--- src/rtl/sar_pkg.sv ---
// Shared types and constants for the successive-approximation search controller.
package sar_pkg;

  typedef enum logic [1:0] {
    IDLE  = 2'd0,
    PROBE = 2'd1,
    DONE  = 2'd2
  } state_t;

  // Comparator result codes as {gt, eq, lt}
  localparam logic [2:0] CMP_GT = 3'b100;
  localparam logic [2:0] CMP_EQ = 3'b010;
  localparam logic [2:0] CMP_LT = 3'b001;

  function automatic logic [31:0] width_max(input int unsigned w);
    width_max = (32'd1 << w) - 32'd1;
  endfunction

endpackage

--- src/rtl/sar_window_update.sv ---
// Combinational search-window narrowing: next lo/hi and terminal classification
// for one comparator result against the current guess.
module sar_window_update
  import sar_pkg::*;
#(
  parameter int WIDTH = 4
) (
  input  logic [WIDTH-1:0] lo,
  input  logic [WIDTH-1:0] hi,
  input  logic [WIDTH-1:0] guess,
  input  logic [2:0]       code,
  output logic [WIDTH-1:0] lo_next,
  output logic [WIDTH-1:0] hi_next,
  output logic             match,
  output logic             exhausted,
  output logic             illegal
);

  // Bound checks against lo/hi keep guess+1 / guess-1 from wrapping
  always_comb begin
    lo_next   = lo;
    hi_next   = hi;
    match     = 1'b0;
    exhausted = 1'b0;
    illegal   = 1'b0;
    case (code)
      CMP_EQ: match = 1'b1;
      CMP_GT: begin
        if (guess == hi) begin
          exhausted = 1'b1;
        end else begin
          lo_next = guess + WIDTH'(1);
        end
      end
      CMP_LT: begin
        if (guess == lo) begin
          exhausted = 1'b1;
        end else begin
          hi_next = guess - WIDTH'(1);
        end
      end
      default: illegal = 1'b1;
    endcase
  end

endmodule

--- src/rtl/sar_search_4.sv ---
// Successive-approximation search controller driving comparator operand B.
// Optional probe counter output enabled by defining SAR_SEARCH_PROBE_CNT_EN.
module sar_search_4
  import sar_pkg::*;
#(
  parameter int WIDTH = 4
) (
  input  logic             clk,
  input  logic             rst,
  input  logic             start,
  input  logic             gt_i,
  input  logic             eq_i,
  input  logic             lt_i,
  output logic [WIDTH-1:0] guess,
  output logic             busy,
  output logic             done,
  output logic             found,
  output logic             err,
  output logic [WIDTH-1:0] result
`ifdef SAR_SEARCH_PROBE_CNT_EN
  ,
  output logic [7:0]       probes
`endif
);

  localparam logic [WIDTH-1:0] MAX = WIDTH'(width_max(WIDTH));

  state_t           state;
  logic [WIDTH-1:0] lo;
  logic [WIDTH-1:0] hi;
  logic [WIDTH:0]   sum;
  logic [WIDTH-1:0] lo_next;
  logic [WIDTH-1:0] hi_next;
  logic             match;
  logic             exhausted;
  logic             illegal;

  // Sum is one bit wider so the midpoint never loses the carry
  assign sum   = {1'b0, lo} + {1'b0, hi};
  assign guess = sum[WIDTH:1];

  sar_window_update #(.WIDTH(WIDTH)) u_window (
    .lo        (lo),
    .hi        (hi),
    .guess     (guess),
    .code      ({gt_i, eq_i, lt_i}),
    .lo_next   (lo_next),
    .hi_next   (hi_next),
    .match     (match),
    .exhausted (exhausted),
    .illegal   (illegal)
  );

  // Search FSM with registered status outputs
  always_ff @(posedge clk or posedge rst) begin
    if (rst) begin
      state  <= IDLE;
      lo     <= {WIDTH{1'b0}};
      hi     <= MAX;
      busy   <= 1'b0;
      done   <= 1'b0;
      found  <= 1'b0;
      err    <= 1'b0;
      result <= {WIDTH{1'b0}};
    end else begin
      case (state)
        IDLE: begin
          done <= 1'b0;
          if (start) begin
            lo    <= {WIDTH{1'b0}};
            hi    <= MAX;
            busy  <= 1'b1;
            state <= PROBE;
          end else begin
            busy  <= 1'b0;
            state <= IDLE;
          end
        end
        PROBE: begin
          if (illegal || match || exhausted) begin
            err    <= illegal;
            found  <= match;
            result <= guess;
            busy   <= 1'b0;
            done   <= 1'b1;
            state  <= DONE;
          end else begin
            lo    <= lo_next;
            hi    <= hi_next;
            busy  <= 1'b1;
            state <= PROBE;
          end
        end
        DONE: begin
          done  <= 1'b0;
          busy  <= 1'b0;
          state <= IDLE;
        end
        default: begin
          done  <= 1'b0;
          busy  <= 1'b0;
          state <= IDLE;
        end
      endcase
    end
  end

`ifdef SAR_SEARCH_PROBE_CNT_EN
  // Probe count: cleared on accepted start, saturating count of PROBE edges
  always_ff @(posedge clk or posedge rst) begin
    if (rst) begin
      probes <= 8'd0;
    end else if (state == IDLE && start) begin
      probes <= 8'd0;
    end else if (state == PROBE && probes != 8'd255) begin
      probes <= probes + 8'd1;
    end else begin
      probes <= probes;
    end
  end
`endif

endmodule

--- config.mk ---
export PLATFORM = asap7
export DESIGN_NAME = sar_search_4
export DESIGN_NICKNAME = d
export VERILOG_FILES = /design/src/rtl/sar_pkg.sv /design/src/rtl/sar_window_update.sv /design/src/rtl/sar_search_4.sv
export SDC_FILE = /design/constraint.sdc
export NUM_CORES = 1
export LEC_CHECK = 0
export BUFFER_PORTS_ARGS = -buffer_cell BUFx4_ASAP7_75t_R
export CAP_MARGIN = 10
export CELL_PAD_IN_SITES_DETAIL_PLACEMENT = 0
export CELL_PAD_IN_SITES_GLOBAL_PLACEMENT = 1
export CORE_MARGIN = 1
export CORE_UTILIZATION = 45
export CORNER = WC
export CTS_CLUSTER_DIAMETER = 30
export DETAILED_ROUTE_END_ITERATION = 8
export PLACE_DENSITY_LB_ADDON = 0.2
export SYNTH_ARGS = -nofsm -noshare
export SYNTH_HDL_FRONTEND = slang
export SYNTH_SLANG_ARGS = --single-unit
--- constraint.sdc ---
# times in ps, capacitances in fF
create_clock -name clk -period 823 [get_ports clk]
set_input_delay 123.45 -clock clk [delete_from_list [all_inputs] [get_ports clk]]
set_output_delay 123.45 -clock clk [all_outputs]
set_load 3 [all_outputs]
--- asap7_excerpts/config.mk ---
# Excerpt of asap7/config.mk
# The design's config.mk overrides what is set with ?=.
export DONT_USE_CELLS          = *x1p*_ASAP7* *xp*_ASAP7*
export DONT_USE_CELLS          += SDF* ICG*
export IO_PLACER_H             ?= M4
export IO_PLACER_V             ?= M5
export MIN_ROUTING_LAYER       ?= M2
export MIN_CLK_ROUTING_LAYER   ?= M4
export MAX_ROUTING_LAYER       ?= M7
--- asap7_excerpts/tech.lef ---
# Excerpt of asap7/lef/asap7_tech_1x_201209.lef
LAYER M1
  TYPE ROUTING ;
  DIRECTION VERTICAL ;
  PITCH 0.036 ;
  WIDTH 0.018 ;
END M1
LAYER M2
  TYPE ROUTING ;
  DIRECTION HORIZONTAL ;
  WIDTH 0.018 ;
  PITCH 0.045 0.036 ;
END M2
LAYER M3
  TYPE ROUTING ;
  DIRECTION VERTICAL ;
  PITCH 0.036 ;
  WIDTH 0.018 ;
END M3
LAYER M4
  TYPE ROUTING ;
  DIRECTION HORIZONTAL ;
  PITCH 0.048 ;
  WIDTH 0.024 ;
END M4
LAYER M5
  TYPE ROUTING ;
  DIRECTION VERTICAL ;
  PITCH 0.048 ;
  WIDTH 0.024 ;
END M5
LAYER M6
  TYPE ROUTING ;
  DIRECTION HORIZONTAL ;
  PITCH 0.064 ;
  WIDTH 0.032 ;
END M6
LAYER M7
  TYPE ROUTING ;
  DIRECTION VERTICAL ;
  PITCH 0.064 ;
  WIDTH 0.032 ;
  TYPE ROUTING ;
  DIRECTION VERTICAL ;
END M7
# Excerpt of asap7/lef/asap7sc7p5t_28_R_1x_220121a.lef
SITE asap7sc7p5t
  CLASS CORE ;
  SIZE 0.054 BY 0.270 ;
END asap7sc7p5t
--- asap7_excerpts/setRC.tcl ---
# Excerpt of asap7/setRC.tcl
# kohm/um and fF/um, for estimates until the routed wires are extracted.
set_layer_rc -layer M2 -resistance 4.62311E-02 -capacitance 1.84542E-01
set_layer_rc -layer M3 -resistance 3.63251E-02 -capacitance 1.53955E-01
set_layer_rc -layer M4 -resistance 2.03083E-02 -capacitance 1.89434E-01
set_layer_rc -layer M5 -resistance 1.93005E-02 -capacitance 1.71593E-01
set_layer_rc -layer M6 -resistance 1.18619E-02 -capacitance 1.76146E-01
set_layer_rc -layer M7 -resistance 1.25311E-02 -capacitance 1.47030E-01
set_wire_rc -signal -resistance 3.23151E-02 -capacitance 1.73323E-01
set_wire_rc -clock -resistance 5.13971E-02 -capacitance 1.44549E-01
--- asap7_excerpts/cells.lib ---
/* Excerpt of the cell library that the flow read, with its values unchanged. It holds, for a
   selection of cell families, the type with the most instances after synthesis of run 1. Some cells
   of the worst setup path after layout of run 1 are included. Delay tables are given for some arcs
   of that path. The other tables are samples, cut to their first index points. Units and nominal
   conditions, the same in each file, are given once. Everything else is left out. */
/* asap7/lib/NLDM/asap7sc7p5t_INVBUF_RVT_SS_nldm_220122.lib.gz */
library (asap7sc7p5t_INVBUF_RVT_SS_nldm_211120) {
  delay_model : table_lookup;
  capacitive_load_unit (1,ff);
  leakage_power_unit : "1pW";
  time_unit : "1ps";
  voltage_unit : "1V";
  input_threshold_pct_fall : 50;
  input_threshold_pct_rise : 50;
  nom_temperature : 100;
  nom_voltage : 0.63;
  output_threshold_pct_fall : 50;
  output_threshold_pct_rise : 50;
  slew_lower_threshold_pct_fall : 10;
  slew_lower_threshold_pct_rise : 10;
  slew_upper_threshold_pct_fall : 90;
  slew_upper_threshold_pct_rise : 90;
  operating_conditions (PVT_0P63V_100C) {
    process : 1;
    temperature : 100;
    voltage : 0.63;
  }
  cell (INVx1_ASAP7_75t_R) {
    area : 0.04374;
    leakage_power () {
      value : 707.158;
    }
    pin (Y) {
      direction : output;
      function : "!A";
    }
    pin (A) {
      direction : input;
      capacitance : 0.578766;
    }
  }
}
/* asap7/lib/NLDM/asap7sc7p5t_OA_RVT_SS_nldm_211120.lib.gz */
library (asap7sc7p5t_OA_RVT_SS_nldm_211120) {
  lu_table_template (delay_template_7x7_x1) {
    variable_1 : input_net_transition;
    variable_2 : total_output_net_capacitance;
  }
  cell (OA21x2_ASAP7_75t_R) {
    area : 0.10206;
    leakage_power () {
      value : 2495.68;
    }
    pin (Y) {
      direction : output;
      function : "(A1 * B) + (A2 * B)";
      timing () {
        related_pin : "A2";
        timing_sense : positive_unate;
        timing_type : combinational;
        cell_rise (delay_template_7x7_x1) {
          index_1 ("5, 10, 20, 40, 80, 160, 320");
          index_2 ("1.44, 2.88, 5.76, 11.52, 23.04, 46.08, 92.16");
          values ( \
            "29.5848, 35.3592, 45.4641, 64.3641, 101.466, 175.329, 322.85", \
            "31.1378, 36.9426, 47.0642, 66.0335, 103.02, 176.994, 324.393", \
            "34.4244, 40.1702, 50.2731, 69.1992, 106.305, 180.182, 327.698", \
            "40.7443, 46.4653, 56.5357, 75.4078, 112.544, 186.43, 333.962", \
            "50.5105, 56.3339, 66.6191, 85.5884, 122.577, 196.467, 344.012", \
            "64.0367, 69.9439, 80.5234, 99.415, 136.62, 210.302, 357.714", \
            "82.2653, 89.0499, 99.8085, 118.842, 156.047, 230.186, 377.94" \
          );
        }
      }
    }
    pin (A1) {
      direction : input;
      capacitance : 0.513005;
    }
    pin (A2) {
      direction : input;
      capacitance : 0.542924;
    }
    pin (B) {
      direction : input;
      capacitance : 0.531608;
    }
  }
}
/* asap7/lib/NLDM/asap7sc7p5t_SEQ_RVT_SS_nldm_220123.lib */
library (asap7sc7p5t_SEQ_RVT_SS_nldm_220123) {
  power_lut_template (passive_power_template_7x1) {
    variable_1 : input_transition_time;
  }
  cell (DFFASRHQNx1_ASAP7_75t_R) {
    area : 0.37908;
    leakage_power () {
      value : 4004.39;
    }
    pin (QN) {
      direction : output;
      function : "IQN";
    }
    pin (CLK) {
      direction : input;
      capacitance : 0.433982;
      internal_power () {
        when : "(!D * !RESETN * !SETN * !QN)";
        rise_power (passive_power_template_7x1) {
          index_1 ("5, 10, 20");
          values ( \
            "0.212268, 0.210696, 0.208206" \
          );
        }
      }
    }
    pin (D) {
      direction : input;
      capacitance : 0.527811;
    }
    pin (RESETN) {
      direction : input;
      capacitance : 0.704025;
    }
    pin (SETN) {
      direction : input;
      capacitance : 1.02641;
    }
    ff (IQN,IQNN) {
      clear : "!SETN";
      clocked_on : "CLK";
      next_state : "!D";
      preset : "!RESETN";
    }
  }
}
/* asap7/lib/NLDM/asap7sc7p5t_SIMPLE_RVT_SS_nldm_211120.lib.gz */
library (asap7sc7p5t_SIMPLE_RVT_SS_nldm_211120) {
  lu_table_template (delay_template_7x7_x1) {
    variable_1 : input_net_transition;
    variable_2 : total_output_net_capacitance;
  }
  power_lut_template (power_template_7x7_x1) {
    variable_1 : input_transition_time;
    variable_2 : total_output_net_capacitance;
  }
  cell (OR5x1_ASAP7_75t_R) {
    area : 0.11664;
    pin (Y) {
      direction : output;
      function : "(A) + (B) + (C) + (D) + (E)";
      timing () {
        related_pin : "E";
        timing_sense : positive_unate;
        timing_type : combinational;
        cell_fall (delay_template_7x7_x1) {
          index_1 ("5, 10, 20, 40, 80, 160, 320");
          index_2 ("0.72, 1.44, 2.88, 5.76, 11.52, 23.04, 46.08");
          values ( \
            "70.6392, 77.7301, 88.9244, 106.953, 137.914, 195.008, 306.718", \
            "71.802, 78.8959, 90.0949, 108.141, 139.049, 196.184, 307.888", \
            "73.7134, 80.7947, 91.9709, 110.042, 140.961, 198.074, 309.776", \
            "76.7967, 83.8743, 95.0801, 113.129, 144.065, 201.161, 312.884", \
            "81.9727, 89.0235, 100.183, 118.266, 149.24, 206.321, 318.036", \
            "88.1221, 95.5176, 107.078, 125.597, 156.849, 214.146, 325.878", \
            "95.083, 102.879, 114.881, 134.086, 166.15, 224.027, 336.241" \
          );
        }
      }
    }
    pin (A) {
      direction : input;
      capacitance : 0.483058;
    }
    pin (B) {
      direction : input;
      capacitance : 0.434739;
    }
    pin (C) {
      direction : input;
      capacitance : 0.433194;
    }
    pin (D) {
      direction : input;
      capacitance : 0.434474;
    }
    pin (E) {
      direction : input;
      capacitance : 0.47167;
    }
  }
  cell (XNOR2x2_ASAP7_75t_R) {
    area : 0.16038;
    leakage_power () {
      value : 3279.96;
    }
    pin (Y) {
      direction : output;
      function : "(A * B) + (!A * !B)";
      internal_power () {
        related_pin : "B";
        when : "!A";
        rise_power (power_template_7x7_x1) {
          index_1 ("5, 10, 20");
          index_2 ("1.44, 2.88, 5.76");
          values ( \
            "0.379542, 0.384957, 0.390199", \
            "0.376069, 0.38137, 0.386632", \
            "0.372643, 0.377975, 0.383263" \
          );
        }
      }
    }
    pin (A) {
      direction : input;
      capacitance : 0.902191;
    }
    pin (B) {
      direction : input;
      capacitance : 0.858791;
    }
  }
}
# Cells and area after synthesis of run 1, for the excerpt's cell types
synth_cell_usage:
  columns: ["lib_cell", "n", "total_area_um2"]
  rows:
  - ["INVx1", 21, 0.919]
  - ["DFFASRHQNx1", 17, 6.444]
  - ["OA21x2", 12, 1.225]
  - ["XNOR2x2", 10, 1.604]
  - ["OR5x1", 1, 0.117]
  - ["types not in the excerpt (25)", 68, 7.144]
  - ["total", 129, 17.452]

# Slew, load and delay along the final worst setup path of run 1
# Extracted parasitics: loads include the wires, and delays are computed at the effective capacitance, not at the whole load.
layout_launch:
  path_type: "reg2reg"
  launch_clk_at_ps: 66.5
layout_arcs:
  columns: ["lib_cell", "arc", "edges", "input_wire_delay_ps", "in_slew_ps", "load_cap_fF", "cell_delay_ps", "t_out_ps"]
  rows:
  - ["DFFASRHQNx1", "CLK->QN", "rise->rise", 0.0, 47.8, 2.83, 111.0, 177.5]
  - ["INVx1", "A->Y", "rise->fall", 0.3, 61.9, 2.97, 39.0, 216.8]
  - ["FAx1", "B->CON", "fall->rise", 0.2, 43.8, 2.78, 69.3, 286.3]
  - ["XNOR2x1", "B->Y", "rise->rise", 0.3, 110.6, 1.17, 50.6, 337.2]
  - ["XNOR2x2", "B->Y", "rise->fall", 0.2, 48.8, 5.80, 77.6, 415.0]
  - ["XNOR2x1", "B->Y", "fall->fall", 0.4, 42.1, 1.19, 40.6, 456.0]
  - ["OR5x1", "E->Y", "fall->fall", 0.1, 26.8, 2.67, 91.3, 547.4]
  - ["AO32x1", "B1->Y", "fall->fall", 0.3, 47.6, 8.86, 98.6, 646.3]
  - ["INVx3", "A->Y", "fall->rise", 0.5, 102.4, 3.13, 32.8, 679.6]
  - ["OA21x2", "A2->Y", "rise->rise", 0.2, 40.9, 0.59, 37.6, 717.4]
layout_path_end:
  arrival_ps: 717.4
  required_ps: 863.3
  slack_ps: 145.9

==> flow_metrics.tcl, run 1 <==
set metrics [dict create \
    critical-path-max-stage-delay_ps 111 \
    ratio_of_cells_with_drive_above_1_in_the_final_layout_pct 39.6 \
    clkLatencyLatePin_ps 67 \
    placement_rows 22 \
    synthFlopType "DFFASRHQNx1_ASAP7_75t_R" \
    synth.avg_cell_area_um2 0.135 \
    detail_route.wirelength_um 309 \
    hpwl_um 244 \
    synth.top_cell.area_share_pct 36.9 \
    final_worst_path_cycle_share_pct 82.3 \
    gr-usage-all-layers_pct 6.00 \
    holdCritPathClass "register to register" \
    synthAdderAreaFrac_pct 2.67 \
    slew_at_the_pin_with_the_worst_max_slew_slack_ps 139 \
    crit_path_end_kind "register" \
    worst_setup_path_start_kind "register" \
    synth_simple_gate_area_share_pct 21.0 \
    gp_congestion 0.485 \
    core_area_um2 36.6 \
    hold_violations 0 \
    cell_with_the_largest_stage_delay_on_the_worst_path "DFFASRHQNx1_ASAP7_75t_R" \
    tns_ps 0 \
    cts_resized 0 \
    clock_tree.root_cell "BUFx2_ASAP7_75t_R" \
    setup_repair_after_global_routing_missed_its_margin "no" \
    antenna_fix_cells 0 \
    largest_family_of_logic_cells_by_synthesized_area "simple AND/OR/NAND/NOR gates" \
    worstPathRequired_ps 863 \
    design.final.nets 172 \
    max_cap_violations 0 \
    timing.fmax_mhz 1480 \
    warnings_synthesis 1 \
    most_frequent_cells_in_the_layout "21 x INVx1_ASAP7_75t_R, 17 x DFFASRHQNx1_ASAP7_75t_R, 17 x TIEHIx1_ASAP7_75t_R, 17 x BUFx4_ASAP7_75t_R, 12 x OA21x2_ASAP7_75t_R" \
    synth_cell_types 30 \
    finalCriticalPeriod_ps 677 \
    timing.critical_path.cells "INVx1, FAx1, XNOR2x1, XNOR2x2, XNOR2x1, OR5x1, AO32x1, INVx3, OA21x2" \
    synth.ff_latch_count 17 \
    floorplan.io_pins 18 \
    arrival_ps 717 \
    drt_pre_antenna_iters 2 \
    timing_max_transition_violations_final 0 \
    post-synth-top-area-cell "DFFASRHQNx1_ASAP7_75t_R" \
    post-route-cell-area_um2 21.2 \
    drt_iter0_markers 9 \
    post_cts.repair.setup_buffers 0 \
    drt-vias-per-instance 5.85 \
    ant_nets 0 \
    grt_pass1_wl_um 513 \
    critical_path.max_fanout 10 \
    floorplan.die.height_um 8.23 \
    routed_len_inst_um 1.49 \
    die_w_um 8.23 \
    cts_made_buffers 3 \
    first_global_vias 1171 \
    grt-ovfl-total 0 \
    cts_max_path_buffers 2 \
    critical_path.n_buffers_inverters 2 \
    detail_route.drc_violations 0 \
    cts_tree "done" \
    postSynth.asyncResetShare_pct 100 \
    area_delta_synth_final_pct 21.3 \
    crit_path_start "hi[1]" \
    clock_sink_count 17 \
    mappedNetlistArea_um2 17.5 \
    cts.reportedPaths.clkPinSlew_ps 48 \
    mostFrequentLayoutCell "INVx1_ASAP7_75t_R" \
    synth-seq-area-share_pct 36.9 \
    synth_area_leaders "DFFASRHQNx1_ASAP7_75t_R 37%, XNOR2x2_ASAP7_75t_R 9.2%, OA21x2_ASAP7_75t_R 7.0%" \
    timing_worst_setup_path_type "register to register" \
    number_of_levels_in_the_clock_h_tree 1 \
    finClkSkew_ps 5.76 \
    compound_gate_fraction_of_synth_area_pct 16.1 \
    hold_buffers 0 \
    run_status "finished clean" \
    remaining_max_slew_budget_at_the_tightest_pin_pct 56.7 \
    floorplan.initialDensity_pct 47.7 \
    cell_count_after_synthesis 129 \
    setup_viol 0 \
    dpl-instance-area_um2 20.9 \
    vias 1217 \
    grt_start_max_net_pins 18 \
    cp_top_delay_family "XOR/XNOR gates" \
    hp_start "found" \
    synth-xor-area-share_pct 14.9 \
    port-buffer-count 17 \
    regToRegStartpoint "hi[1]" \
    crit_path_frequent_cell "XNOR2x1_ASAP7_75t_R" \
    fp.dieArea_um2 67.7 \
]
## registers in the layout, summed over array words and instances, names as in the netlist
signal and flops:
done 1, found 1, state 2, lo 4, err 1, result 4
hi 4
## cells by family (layout without fill, tap and decap cells)
logic type                 count (synthesis)  after routing
and+or+nand+nor                           40             40
other                                      1             17
DFF                                       17             17
buffers and inverters                     26             45
adders and majority gates                  3              3
xor gates and xnor gates                  16             16
AOI/OAI and AO/OA                         26             26
## stage by stage
stage	std cells	worst slack (ps)	utilization, %	hold WS [ps]
6_report	208	146	57.9	83.6
5_1_grt	208	122	57.9	85.3
4_1_cts	208	148	57.9	84.3
3_5_place_dp	204	157	57.1	84.9
3_3_place_gp	204	170	57.1	85.9
2_1_floorplan	145	214	-	80.7
## final timing paths
kind	endpoint	slack (ps)	cells past startpoint
max	result[3]	146	9
min	found	84	1
max reg2reg	result[3]	146	9
min reg2reg	found	84	1
max in group asynchronous	hi[3]	638	3
min in group asynchronous	lo[2]	112	3
## layer usage
metal / part of all wire [%] / up-vias / GRT usage (%) / wire length, um
M5: 2.6 / 0 / 1.80 / 8
M1: - / 467 / - / -
M3: 51 / 61 / 12.6 / 159
M2: 39 / 675 / 13.3 / 121
M7: 0 / - / 0 / 0
M6: 0 / 0 / 0 / 0
M4: 6.1 / 14 / 1.54 / 19
## area by class of cell
class	count	area, um^2
inverters	22	0.991
clock buffers	4	0.292
well taps	44	1.28
repair buffers	19	1.88
fillers	203	15.4
multi-input cells	85	9.54
tie cells	17	0.744
flip-flops and latches	17	6.44
## cells in the mapped netlist, drive strengths merged (2+ instances only)
master / count
INV: 22
DFFASRHQN: 17
OA21: 12
XNOR2: 12
NAND2: 9
AND2: 7
AND3: 5
AO21: 5
OR3: 5
BUF: 4
NOR2: 4
OR2: 4
XOR2: 4
AND4: 2
AOI21: 2
MAJ: 2
OAI21: 2
OR4: 2
Power of run 1 is left out: the tool's default activity adds up to more than one toggle a clock period on the data nets, which glitch-free logic cannot reach.
==> inputs of run 2 (changes only) <==
Settings changed: ABC_AREA set to 1, CORE_UTILIZATION 45 to 42.
Clock period 823 ps to 600 ps, I/O delays scaled along.
==> run 2 against run 1 <==
  * Clock skew up 2.0 ps
  * Highest routed layer unchanged
  * Critical path type is now register to output port
  * Global-route usage up 0.66 points
  * Largest cell class unchanged
  * Critical path depth down 4
  * Critical endpoint is now guess[2]
  * Routed wire length up 55%
  * Clock-buffer cell count unchanged
==> flow_metrics.tcl, run 2 <==
set metrics [dict create \
    run_status "finished clean" \
    finClkSkew_ps 7.79 \
    crit_path_end_kind "output port" \
    hold_end "result[0]" \
    cts.reportedPaths.clkPinSlew_ps 51 \
    total_leakage_power_nw 273 \
    timing.fmax_mhz 1720 \
    worst_setup_path_start_kind "register" \
    min_path_cells 1 \
    cts_max_path_buffers 2 \
    drt_pre_antenna_iters 3 \
    timing_max_transition_violations_final 0 \
    port-buffer-count 17 \
    floorplan.initialDensity_pct 42.9 \
    synthTopCellsByCount "35 x NAND2x1_ASAP7_75t_R, 30 x INVx1_ASAP7_75t_R, 30 x OAI21x1_ASAP7_75t_R" \
    holdCritPathClass "register to register" \
    clock_sink_count 17 \
    floorplan.die.height_um 9.67 \
    synth_cell_types 26 \
    synth_area_leaders "DFFASRHQNx1_ASAP7_75t_R 26%, OAI21x1_ASAP7_75t_R 14%, NAND2x1_ASAP7_75t_R 12%" \
    cts_tree "done" \
    regToRegStartpoint "hi[0]" \
    setup_repair_after_global_routing_missed_its_margin "no" \
    arrival_ps 490 \
    gp_congestion 0.558 \
    first_global_vias 1615 \
    critical_path.max_fanout 6 \
    grt_pass1_wl_um 770 \
    design.final.nets 255 \
    postSynth.asyncResetShare_pct 100 \
    synth.avg_cell_area_um2 0.123 \
    max_cap_violations 0 \
    synth_most_common_cell "NAND2x1_ASAP7_75t_R" \
    reg2reg_to "result[2]" \
    setup_viol 0 \
    die_w_um 9.67 \
    synth-seq-area-share_pct 26.1 \
    finalCriticalPeriod_ps 580 \
    gr-usage-all-layers_pct 6.67 \
    synth.top_cell.area_share_pct 26.1 \
    mostFrequentLayoutCell "NAND2x1_ASAP7_75t_R" \
    setup.reg_to_reg.worst_slack_ps 32 \
    synth.ff_latch_count 17 \
    area_delta_synth_final_pct 20.4 \
    slew_at_the_pin_with_the_worst_max_slew_slack_ps 254 \
    drt-vias-per-instance 5.84 \
    clkLatencyLatePin_ps 68 \
    largest_registers "hi: 4 flops, lo: 4 flops, result: 4 flops" \
    post-synth-top-area-cell "DFFASRHQNx1_ASAP7_75t_R" \
    drt-m2-wl_um 199 \
    ant_nets 0 \
    synthFlopType "DFFASRHQNx1_ASAP7_75t_R" \
    remaining_max_slew_budget_at_the_tightest_pin_pct 20.6 \
    post-route-cell-area_um2 29.7 \
    hp_start "result[0]" \
    grt_start_max_net_pins 18 \
    core_area_um2 57.6 \
    drt_iter0_markers 42 \
    fp.dieArea_um2 93.4 \
    vias 1771 \
    hpwl_um 404 \
    number_of_levels_in_the_clock_h_tree 1 \
    most_frequent_cells_in_the_layout "35 x NAND2x1_ASAP7_75t_R, 30 x OAI21x1_ASAP7_75t_R, 27 x INVx1_ASAP7_75t_R" \
    placement_rows 28 \
    mappedNetlistArea_um2 24.7 \
    antenna_fix_cells 0 \
    cts_made_buffers 3 \
    dpl-instance-area_um2 29.2 \
    detail_route.drc_violations 0 \
    clock_tree.root_cell "BUFx2_ASAP7_75t_R" \
    pwr_cell_area_nw_per_um2 10900 \
    final_worst_path_cycle_share_pct 96.7 \
    dr_wl_m3_um 238 \
    cell_count_after_synthesis 201 \
    timing_worst_setup_path_type "register to output port" \
    worst-r2r-cell-count 13 \
    warnings_synthesis 1 \
    grt-ovfl-total 0 \
    whs_ps 82.2 \
    floorplan.io_pins 18 \
    worstPathRequired_ps 510 \
    routed_len_inst_um 1.58 \
    hold_violations 0 \
    ratio_of_cells_with_drive_above_1_in_the_final_layout_pct 23.9 \
    detail_route.wirelength_um 478 \
    m4_wirelength_um 29 \
    peakVddDrop_mv 1.88 \
]
-- run 2: cell count changes after synthesis, sizes merged, moves of 3 or more --
cell and delta:
NAND2 +28, OAI21 +28, NOR2 +18, AOI21 +14
INV +12, OA21 -12, XNOR2 -11, NAND3 +10
AND2 -4, OR2 -4, OR3 -4, BUF +3
NOR3 +3
-- run 2: per-stage QoR --
stage	TNS [ps]	utilization (%)	worst slack [ps]	instances	power (mW)
2_1_floorplan	-764	-	-67.7	217	0.260
3_3_place_gp	0	50.8	24.9	298	0.304
3_5_place_dp	0	50.8	11.2	298	0.304
4_1_cts	0	51.5	3.64	302	0.322
5_1_grt	0	51.6	4.02	303	0.337
6_report	0	51.6	20.0	303	0.323
-- run 2: timing repair --
| item | 4_1_cts | 5_1_grt |
|---|---|---|
| hold buffers | 0 | 0 |
| setup buffers | 0 | 1 |
| setup endpoints to repair | 0 | 11 |
| resized for setup | 0 | 0 |
-- run 2: cell families after synthesis --
kind of cell	Yosys count	synth area share [%]
adder cells (fa/ha/maj)	1	0.827
XOR/XNOR	6	3.96
other	1	0.177
flip-flops	17	26.1
buffers and inverters	41	9.16
AND/OR/NAND/NOR	83	35.2
AO/OA/AOI/OAI	52	24.6
-- run 2: power by group --
part           total (mW)  switching, mW  internal (mW)
registers          0.0511         0.0107         0.0404
clock network      0.0180        0.00855        0.00948
logic               0.254          0.157         0.0964
-- run 2: area by class of cell --
| cell class | instances | area (um^2) |
|---|---|---|
| Tie cell | 17 | 0.744 |
| Multi-Input combinational cell | 142 | 15.9 |
| Sequential cell | 17 | 6.44 |
| Fill cell | 334 | 27.8 |
| Inverter | 34 | 1.62 |
| Clock buffer | 4 | 0.423 |
| Timing Repair Buffer | 33 | 2.93 |
| Tap cell | 56 | 1.63 |
-- run 2: how the worst max path moves through the flow --
stage,startpoint,to,cells after the start
2_1_floorplan,lo[0],lo[0],12
3_3_place_gp,hi[0],result[0],11
3_5_place_dp,hi[0],lo[1],11
4_1_cts,hi[0],lo[2],11
5_1_grt,lo[0],guess[3],7
6_report,hi[2],guess[2],5
-- run 2: layer usage --
layer	GRT usage [%]	part of all wire [%]
M3	13.6	50
M7	0	0
M4	2.00	6.1
M2	15.8	42
M5	0.757	2.1
M6	0	0
-- run 2: worst max-delay path: stages (launching register included) --
cell	delay, ps
DFFASRHQNx1_ASAP7_75t_R	144
NOR2x2_ASAP7_75t_R	61
INVx2_ASAP7_75t_R	36
OAI21x1_ASAP7_75t_R	50
XOR2x2_ASAP7_75t_R	80
BUFx4_ASAP7_75t_R	49
Power figures use the tool's default switching activity.
